`src/rtl/message_combiner.sv`:
```
// Packs runs of N_SLICES narrow words into one wide word, buffers them in a FIFO
// and presents them downstream with a toggling new-data flag.
module message_combiner #(
    parameter int N_SLICES          = 2,
    parameter int WIDTH             = 33,
    parameter int BUFFER_LENGTH     = 16,
    parameter int LOG_BUFFER_LENGTH = 4
) (
    input  logic                        clk,
    input  logic                        rst,
    input  logic [WIDTH-1:0]            in_data,
    input  logic                        in_nd,
    input  logic                        out_ready,
    output logic [WIDTH*N_SLICES-1:0]   out_data,
    output logic                        out_nd,
    output logic                        error
);

    localparam int CW = (N_SLICES > 1) ? $clog2(N_SLICES) : 1;
    localparam int WW = WIDTH * N_SLICES;

    // Slot 0 is never stored: the final word goes straight into the FIFO.
    logic [N_SLICES-1:1][WIDTH-1:0] asm_q;
    logic [CW-1:0]                  slice_cnt;

    logic [WW-1:0]                  mem [BUFFER_LENGTH];
    logic [LOG_BUFFER_LENGTH-1:0]   wr_ptr;
    logic [LOG_BUFFER_LENGTH-1:0]   rd_ptr;
    logic [LOG_BUFFER_LENGTH:0]     count;

    logic          last_slice;
    logic          push;
    logic          pop;
    logic          full;
    logic          push_ok;
    logic [WW-1:0] push_word;

    assign last_slice = (slice_cnt == CW'(N_SLICES - 1));
    assign push       = in_nd && last_slice;
    assign full       = (count == (LOG_BUFFER_LENGTH + 1)'(BUFFER_LENGTH));
    assign pop        = (count != '0) && out_ready;
    // A pop in the same cycle frees the slot, so a full FIFO can still accept.
    assign push_ok    = push && (!full || pop);
    assign push_word  = {asm_q, in_data};

    // First word of a group lands in the top slice.
    for (genvar s = 1; s < N_SLICES; s++) begin : g_slot
        always_ff @(posedge clk) begin
            if (in_nd && slice_cnt == CW'(N_SLICES - 1 - s))
                asm_q[s] <= in_data;
        end
    end

    always_ff @(posedge clk) begin
        if (rst)
            slice_cnt <= '0;
        else if (in_nd)
            slice_cnt <= last_slice ? '0 : slice_cnt + 1'b1;
    end

    always_ff @(posedge clk) begin
        if (!rst && push_ok)
            mem[wr_ptr] <= push_word;
    end

    always_ff @(posedge clk) begin
        if (rst) begin
            wr_ptr   <= '0;
            rd_ptr   <= '0;
            count    <= '0;
            out_data <= '0;
            out_nd   <= 1'b0;
            error    <= 1'b0;
        end else begin
            if (push_ok)
                wr_ptr <= wr_ptr + 1'b1;
            if (pop) begin
                rd_ptr   <= rd_ptr + 1'b1;
                out_data <= mem[rd_ptr];
                out_nd   <= ~out_nd;
            end
            case ({push_ok, pop})
                2'b10:   count <= count + 1'b1;
                2'b01:   count <= count - 1'b1;
                default: count <= count;
            endcase
            if (push && !push_ok)
                error <= 1'b1;
        end
    end

endmodule

```
`config.mk`:
```
export PLATFORM = ihp-sg13g2
export DESIGN_NAME = message_combiner
export DESIGN_NICKNAME = d
export VERILOG_FILES = /design/src/rtl/message_combiner.sv
export SDC_FILE = /design/constraint.sdc
export NUM_CORES = 1
export LEC_CHECK = 0
export BUFFER_PORTS_ARGS = -buffer_cell sg13g2_buf_1
export CORE_MARGIN = 24
export CORE_UTILIZATION = 50
export CTS_CLUSTER_SIZE = 6
export DETAILED_ROUTE_END_ITERATION = 12
export HOLD_SLACK_MARGIN = 0.02
export PLACE_DENSITY = 0.82
export SLEW_MARGIN = 15
export SYNTH_ARGS = -nofsm -noshare
export SYNTH_HDL_FRONTEND = slang
export SYNTH_SLANG_ARGS = --single-unit
```
`constraint.sdc`:
```
create_clock -name clk -period 1.5 [get_ports clk]
set_input_delay 0.45 -clock clk [delete_from_list [all_inputs] [get_ports clk]]
set_output_delay 0.45 -clock clk [all_outputs]
set_load 0.01 [all_outputs]
```
* After elaboration in Yosys (flattened, before gate mapping)
Memory sizes are Yosys's and may differ from the RTL's. A register that Yosys moved wholly into a read port is not among the register bits.
Index checks and enable logic that the tools add are counted.
** Storage, ports and cells
- Register bits after elaboration :: 49
- Bits in writable memories :: 1056
- Input port bits :: 37
- Output and inout port bits :: 68
- Word-level logic and storage cells :: 34
- Memories kept :: 1
** Memories
- mem :: words 16, width 66, read ports 1, clocked after memory_dff 1, write ports 1, line 26 : logic [WW-1:0] mem [BUFFER_LENGTH];
** Operators by class
- Add/sub/neg operators :: 5
- Eq/ne operators :: 3
- Multiplexer cells :: 4
- Bitwise logic cells :: 2
- Reduce and logical (&&, ||, !) cells :: 12
** Operator list (count)
- $pmux 5 s2 :: 1
- $add 4x1->4 const B :: 2
- $logic_and 1x1->1 :: 6
- $add 5x1->5 const B :: 1
- $eq 5x5->1 const B :: 1
- $reduce_bool 5->1 :: 1
- $sub 5x1->5 const B :: 1
- $logic_not 1->1 :: 3
- $mux 1 :: 3
- $eq 2x1->1 const B :: 1
- $eq 2x2->1 const B :: 1
- $not 1->1 :: 2
- $reduce_bool 2->1 :: 1
- $add 1x1->1 const B :: 1
- $logic_or 1x1->1 :: 1

* Logic depth before layout (Yosys ltp)
Gate-level depths: netlist (run 1).
- Depth after elaboration :: 7
- Gate-level depth with buffers :: 11
- Gate-level depth less buffers :: 5

* Worst setup path after synthesis (run 1)
OpenSTA, ideal clock, no wires.
- Path type :: input to register
- Start point :: input port in_nd
- End point :: memory mem[13][25] (netlist name)
- Arrival :: 1452 ps
- Setup slack :: -69 ps
- Stages on the path :: 11
- Buffers on the path :: 6
- Cell sequence :: buf_8 -> and2_1 -> buf_4 -> o21ai_1 -> buf_4 -> nor4_2 -> nand3_1 -> buf_4 -> buf_16 -> buf_16 -> mux2_1
** Between the ends
- Longest elaborated chain between the ends :: 5
** RTL lines
- start: declaration :: line 12 : input logic in_nd,
- $logic_and 1x1->1 :: line 39 : assign push = in_nd && last_slice;
- $logic_and 1x1->1 :: line 43 : assign push_ok = push && (!full || pop);
- $logic_and 1x1->1 :: line 62 : if (!rst && push_ok)
- $mux 1 :: line 62
- $mux 1 (implied by the code) :: line 63 : mem[wr_ptr] <= push_word;
- end: declaration :: line 26
Every way passes these cells.

* Worst setup path after layout (run 1)
- Start point :: register count[1]
- End point :: memory mem[13][2] (netlist name)
** Between the ends
- Longest elaborated chain between the ends :: 7
- Elaborated cells on any way between the ends :: 9
** RTL lines
- start: declaration :: line 29 : logic [LOG_BUFFER_LENGTH:0] count;
- start signal: assignment :: line 83 : 2'b10: count <= count + 1'b1;
- start signal: assignment :: line 84 : 2'b01: count <= count - 1'b1;
- start signal: assignment :: line 85 : default: count <= count;
- $eq 5x5->1 / $reduce_bool 5->1 (equally long branches) :: line 40, 41
- $logic_not 1->1 / $logic_and 1x1->1 (equally long branches) :: line 43, 41
- $logic_or 1x1->1 * :: line 43
- $logic_and 1x1->1 * :: line 43
- $logic_and 1x1->1 * :: line 62
- $mux 1 * :: line 62
- $mux 1 (implied by the code) * :: line 63
Mark *: on every way between the ends. The rest lies on a longest branch, timed or not.

==> results of run 1 <==
[critical path: cells and delay by family (launching register included)]
family	cells	cell delay, ns
AO/OA/AOI/OAI	1	0.14
buffers and inverters	4	0.54
flip-flops	1	0.19
multiplexers	1	0.18
AND/OR/NAND/NOR	3	0.38
[per-stage QoR]
step	hold slack [ns]	total power (uW)	instance area [sq um]	setup WS, ns	util
after floorplan	0.299	49800	106000	-0.0593	-
after global placement	0.295	51700	110000	-0.435	0.573
after detailed placement	0.299	51900	110000	-0.541	0.573
after CTS	0.164	86400	121000	-0.00902	0.633
after global routing	0.166	88300	121000	-0.109	0.634
final	0.240	86400	121000	-0.0441	0.634
[power breakdown]
part / switching, uW / total [uW] / internal, uW
clock: 10500 / 34600 / 24100
combinational: 2980 / 6060 / 3080
sequential: 937 / 45700 / 44800
[repair_timing]
action | 4_1_cts | 5_1_grt
endpoints found under the hold margin | 0 | 0
pin swaps | 2 | 4
resized for setup | 12 | 41
setup endpoints to repair | 240 | 740
setup buffers | 2 | 6
[cells by family (layout without fill, tap and decap cells)]
| family | after synthesis | after routing | synth area share |
|---|---|---|---|
| other cells | 1 | 1171 | 0.0000749 |
| flops | 1171 | 1171 | 0.592 |
| compound gates | 205 | 205 | 0.0204 |
| xor+xnor | 13 | 13 | 0.00195 |
| buf+inv | 396 | 971 | 0.0523 |
| mux | 1422 | 1422 | 0.321 |
| simple gates | 138 | 138 | 0.0127 |
[routing by layer]
metal | GRT usage | wire (um)
Metal5 | 0 | 0
Metal4 | 0.000575 | 2960
Metal3 | 0.153 | 77500
Metal2 | 0.244 | 101000
[sequential cells by signal (all words and copies together), names as in the netlist]
signal,count
mem,1056
wr_ptr,4
out_nd,1
error,1
count,5
last_slice,1
out_data,66
rd_ptr,4
asm_q,33
[worst min-delay path by stage]
stage / start / end / slack [ns]
after floorplan: mem[10][26] / mem[10][26] / 0.30
after global placement: error / error / 0.29
after detailed placement: error / error / 0.30
after CTS: in_data[32] / mem[0][32] / 0.16
after global routing: in_data[14] / mem[3][14] / 0.17
final: in_data[15] / mem[3][15] / 0.24
[cell type report]
cell class,count,area [sq um],area share
Clock buffer,249,11300,0.0931
Clock inverter,2,16.3,0.000135
Inverter,3,16.3,0.000135
Multi-Input combinational cell,1778,34500,0.285
Sequential cell,1171,57400,0.473
Tie cell,1171,8500,0.0701
Timing Repair Buffer,717,9610,0.0792
[cells in the final DEF (no fill, tap or decap), types with 3 or more instances in the layout]
| master | n |
|---|---|
| mux4_1 | 264 |
| or2_1 | 3 |
| nor3_2 | 3 |
| dfrbpq_2 | 4 |
| buf_16 | 282 |
| nand3_1 | 7 |
| mux2_1 | 1158 |
| nor2_1 | 23 |
| dfrbpq_1 | 1167 |
| o21ai_1 | 70 |
| xnor2_1 | 8 |
| nand2_1 | 11 |
| a22oi_1 | 67 |
| a21oi_1 | 67 |
| buf_4 | 73 |
| nand2_2 | 3 |
| nor2b_1 | 70 |
| tiehi | 1171 |
| buf_8 | 149 |
| buf_2 | 100 |
| buf_1 | 362 |
| xor2_1 | 5 |
| nand2b_1 | 3 |
| inv_1 | 4 |
==> metrics.md, run 1 <==
| Metric | Value |
|---|---|
| Crit Path Class | flip-flop to flip-flop |
| GRT overflow | 0 |
| RSZ-0062 raised after global routing | yes |
| Leakage Power | 5.48 uW |
| Hold depth | 2 |
| Pin count of the biggest net entering global routing | 17 |
| Via/cell ratio | 6.05 |
| Area Growth Syn to Fin | 25.2% |
| Post-Syn Area | 0.0969 sq mm |
| CP peak stage delay | 0.26 ns |
| Final nets | 5124 |
| Outcome | finished with violations |
| Yosys top cell by area | dfrbpq_1 |
| Skew-Pair Late Insertion Delay | 0.43 ns |
| Cells after Synth | 3346 |
| CP Cell Sequence | or4_1, o21ai_1, buf_2, nor4_2, nand3_1, buf_2, buf_4, buf_4, mux2_1 |
| Max Slew Vio Count | 0 |
| Reg2reg setup slack | -0.04 ns |
| Port Buffers | 104 |
| Part of the Yosys area used for sequential elements | 0.592 |
| Critical Path AT | 1.84 ns |
| Initial antenna violation count | 0 |
| Period Utilization, post-route | 1.03 |
| Max-fanout violation count | 1 |
| Sink Count | 1171 |
| Critical Path RT | 1.80 ns |
| CP Launch Point | count[1] |
| Die Area | 0.238 sq mm |
| Setup crit end | mem[13][2] |
| Count of max-cap constraint violations | 0 |
| Critical Path Fanout Max | 7 |
| TritonRoute pass-1 iters | 5 |
| Top post-synthesis cells by area | dfrbpq_1, mux2_1, mux4_1 |
| HPWL Detailed | 130 mm |
| Final setup TNS | -0.616 ns |
| I/O pin cnt | 105 |
| # Taps | 0 |
| ANT nets after route | 0 |
| Crit Reg-Reg Startpoint | count[1] |
| Reg2reg end | mem[13][2] |
| TritonCTS Buffers | 245 |
| Core area | 0.191 sq mm |
| Reg2Reg Depth | 9 |
| Crit end category | flip-flop |
| H-tree levels | 5 |
| Clk slew on worst S/H paths | 0.02 ns |
| CTS Hold Bufs | 0 |
| Fillcell total | 7950 |
| Power per cell area | 712 mW/mm^2 |
| Non-filler cells, final | 5091 |
| Count leader, synth | dfrbpq_1 |
| WL/cell | 35.6 um |
| Yosys reg bits | 1171 |
| DRC Markers | 0 |
| Startpoint types | flip-flop |
| Synth cell count leaders | dfrbpq_1, mux2_1, mux4_1 |
| Die X | 488 um |
| Clock Path Buffers | 4 |
| Vias in the first global route | 33900 |
| Row count | 115 |
| PnR worst setup slack | -0.0441 ns |
| Synth warn | 1 |
| Failing checks | fanout limit, setup timing |
| Mean Syn Cell Area | 29.0 sq um |
| Top_reg_cell synth | dfrbpq_1 |
| Worst Hold Class | input pin to flip-flop |
| Placed cell count | 4835 |
| Drt total wl | 181 mm |
| Least-Margin Pin Slew | 0.367 ns |
| Yosys top cell area share | 0.592 |
| First-pass GRT wire length | 271 mm |
| Endpoints failing hold | 0 |
| Max frequency | 0.648 GHz |
| CTS tree | built |
| # diodes | 0 |
| Slew Limit Headroom | 0.854 |
| Final clock skew | 0.0196 ns |
| CTS Root Buffer Type | buf_16 |
| GRT Util Overall | 0.0972 |
| VDD IR-drop max | 11.6 mV |
| Final count of negative-setup-slack endpoints | 31 |
| Initial drt markers | 1295 |
| Vias | 30800 |
| Slowest cell on the critical path | or4_1 |
| GP Congestion | 0.458 |
| Starting density of the core | 0.506 |
| Die H | 488 um |
| Fraction of layout cells with a size suffix above 1 | 0.122 |
| Post-synth cell types | 28 |
| Crit path time final | 1.54 ns |
Power figures use the tool's default switching activity.
==> inputs of run 2 (changes only) <==
--- a/config.mk
+++ b/config.mk
@@ -11,7 +11,7 @@
 export CTS_CLUSTER_SIZE = 6
 export DETAILED_ROUTE_END_ITERATION = 12
 export HOLD_SLACK_MARGIN = 0.02
-export PLACE_DENSITY = 0.82
+export PLACE_DENSITY = 0.72
 export SLEW_MARGIN = 15
 export SYNTH_ARGS = -nofsm -noshare
 export SYNTH_HDL_FRONTEND = slang
==> metrics.md, run 2 (same netlist as run 1, synthesis figures left out) <==
| Metric | Value |
|---|---|
| Outcome | finished with violations |
| Failing checks | fanout limit |
| Crit Reg-Reg Startpoint | count[1] |
| Pre-CTS WS | -0.399 ns (+0.142 ns) |
| Biggest register | mem |
| Final count of negative-setup-slack endpoints | 0 (-100%) |
| Crit end category | flip-flop |
| Worst Hold Class | input pin to flip-flop |
| Max FFs per register | 1056 (unchanged) |
| Drt total wl | 175 mm (-3.3%) |
| Largest regs | mem: 1056 flops, out_data: 66 flops, asm_q: 33 flops |
| Die Area | 0.238 sq mm (unchanged) |
| Vias | 30000 (-2.6%) |
| Placed cell area | 0.110 sq mm (+0.68%) |
| CTS Root Buffer Type | buf_16 |
| Clock Path Buffers | 4 (unchanged) |
| Port Buffers | 104 (unchanged) |
| # Taps | 0 (unchanged) |
| CP Launch Point | count[1] |
| Die H | 488 um (unchanged) |
| Critical Path AT | 1.79 ns (-0.05 ns) |
| Skew-Pair Late Insertion Delay | 0.43 ns (about the same) |
| Clk slew on worst S/H paths | 0.02 ns (about the same) |
| ANT nets after route | 0 (unchanged) |
| Most frequent cells in the layout | dfrbpq_1, tiehi, mux2_1, buf_1, buf_16 |
| Fraction of layout cells with a size suffix above 1 | 0.127 (+0.00486) |
| I/O pin cnt | 105 (unchanged) |
| Period Utilization, post-route | 0.992 (-0.0378) |
| TritonCTS Buffers | 245 (unchanged) |
| Leakage Power | 5.35 uW (-2.5%) |
| WL/cell | 34.0 um (-4.4%) |
| Sink Count | 1171 (unchanged) |
| Final nets | 5181 (+1.1%) |
| Endpoints failing hold | 0 (unchanged) |
| H-tree levels | 5 (unchanged) |
| GRT overflow | 0 (unchanged) |
| Reg2reg end | mem[9][22] |
| Total chip power | 86400 uW (about the same) |
| GP Congestion | 0.462 (+0.83%) |
| Count of max-cap constraint violations | 0 (unchanged) |
| Reg2Reg Depth | 10 (+1) |
| Startpoint types | flip-flop |
| Max frequency | 0.672 GHz (+3.8%) |
| Final instance area | 0.124 sq mm (+1.8%) |
| Least-Margin Pin Slew | 0.325 ns (-0.0424 ns) |
| First-pass GRT wire length | 261 mm (-3.5%) |
| Slew Limit Headroom | 0.870 (+0.0169) |
| HPWL Detailed | 129 mm (-0.86%) |
| TritonRoute pass-1 iters | 4 (-1) |
| Starting density of the core | 0.506 (unchanged) |
| Max Slew Vio Count | 0 (unchanged) |
| Critical Path Fanout Max | 6 (-1) |
| VDD IR-drop max | 19.7 mV (+70%) |
| Final clock skew | 0.0151 ns (-0.00442 ns) |
| Max-fanout violation count | 1 (unchanged) |
| DRC Markers | 0 (unchanged) |
| Via/cell ratio | 5.82 (-3.7%) |
| Row count | 115 (unchanged) |
| Vias in the first global route | 33500 (-1.2%) |
| RSZ-0062 raised after global routing | yes |
| Initial drt markers | 1057 (-18%) |
| Die X | 488 um (unchanged) |
| Crit Path Class | flip-flop to flip-flop |
| Area Growth Syn to Fin | 27.5% |
| # diodes | 0 (unchanged) |
| Initial antenna violation count | 0 (unchanged) |
| Critical Path RT | 1.80 ns (about the same) |
| Power per cell area | 699 mW/mm^2 (-1.8%) |
| Core area | 0.191 sq mm (unchanged) |
| GRT Util Overall | 0.0940 (-0.00322) |
| Crit path time final | 1.49 ns (-0.0567 ns) |
| Setup crit end | mem[9][22] |
| Reg2reg setup slack | 0.01 ns (+0.06 ns) |
| Pin count of the biggest net entering global routing | 17 (unchanged) |
| CTS tree | built |
| Fillcell total | 8140 (+2.4%) |
| PnR worst setup slack | 0.0125 ns (+0.0567 ns) |
run 2: timing repair:
action / CTS / global route
hold buffers: 0 / 0
setup buffers: 2 / 30
pin swaps: 4 / 11
resized for setup: 32 / 120
endpoints found under the setup margin: 306 / 693
run 2: worst min-delay path by stage:
stage                           start           to  cells past startpoint
after global placement          error        error                      2
after global routing      in_data[14]   mem[3][14]                      2
after detailed placement        error        error                      2
after CTS                 in_data[27]   mem[3][27]                      2
final                     in_data[23]   mem[3][23]                      2
after floorplan           mem[10][26]  mem[10][26]                      1
run 2: worst max-delay path: stages (launching register included):
cell and delay [ns]:
dfrbpq_1 0.17, or4_1 0.23, o21ai_1 0.17, buf_2 0.13
nor4_2 0.05, buf_1 0.09, nand2_2 0.05, buf_8 0.10
buf_8 0.10, buf_4 0.11, mux2_1 0.16
run 2: layout make-up:
type	count	area [sq um]	share of cell area
flip-flops and latches	1171	57400	0.464
multi-input cells	1778	34500	0.279
tie cells	1171	8500	0.0688
clock inverters	2	16.3	0.000132
inverters	3	16.3	0.000132
repair buffers	774	11800	0.0957
clock buffers	249	11300	0.0914
run 2: routing by layer:
layer	vias to the layer above	routed length (um)	track usage	part of all wire
Metal5	-	0	0	0
Metal1	16000	-	-	-
Metal2	13800	92400	0.219	0.53
Metal4	0	812	0.0000349	0.0046
Metal3	166	82000	0.162	0.47
run 2: per-stage QoR:
stage	TNS, ns	utilization	hold WS, ns	instances
after floorplan	-6.83	-	0.299	4516
after global placement	-236.84	0.577	0.294	4868
after detailed placement	-232.13	0.577	0.301	4868
after CTS	-0.0645	0.637	0.163	5121
after global routing	-5.51	0.646	0.175	5148
final	0	0.646	0.251	5148
run 2: power breakdown:
group | total (uW) | switching, uW | internal [uW]
Sequential | 45700 | 864 | 44800
Combinational | 6150 | 2950 | 3200
Clock | 34600 | 10500 | 24100
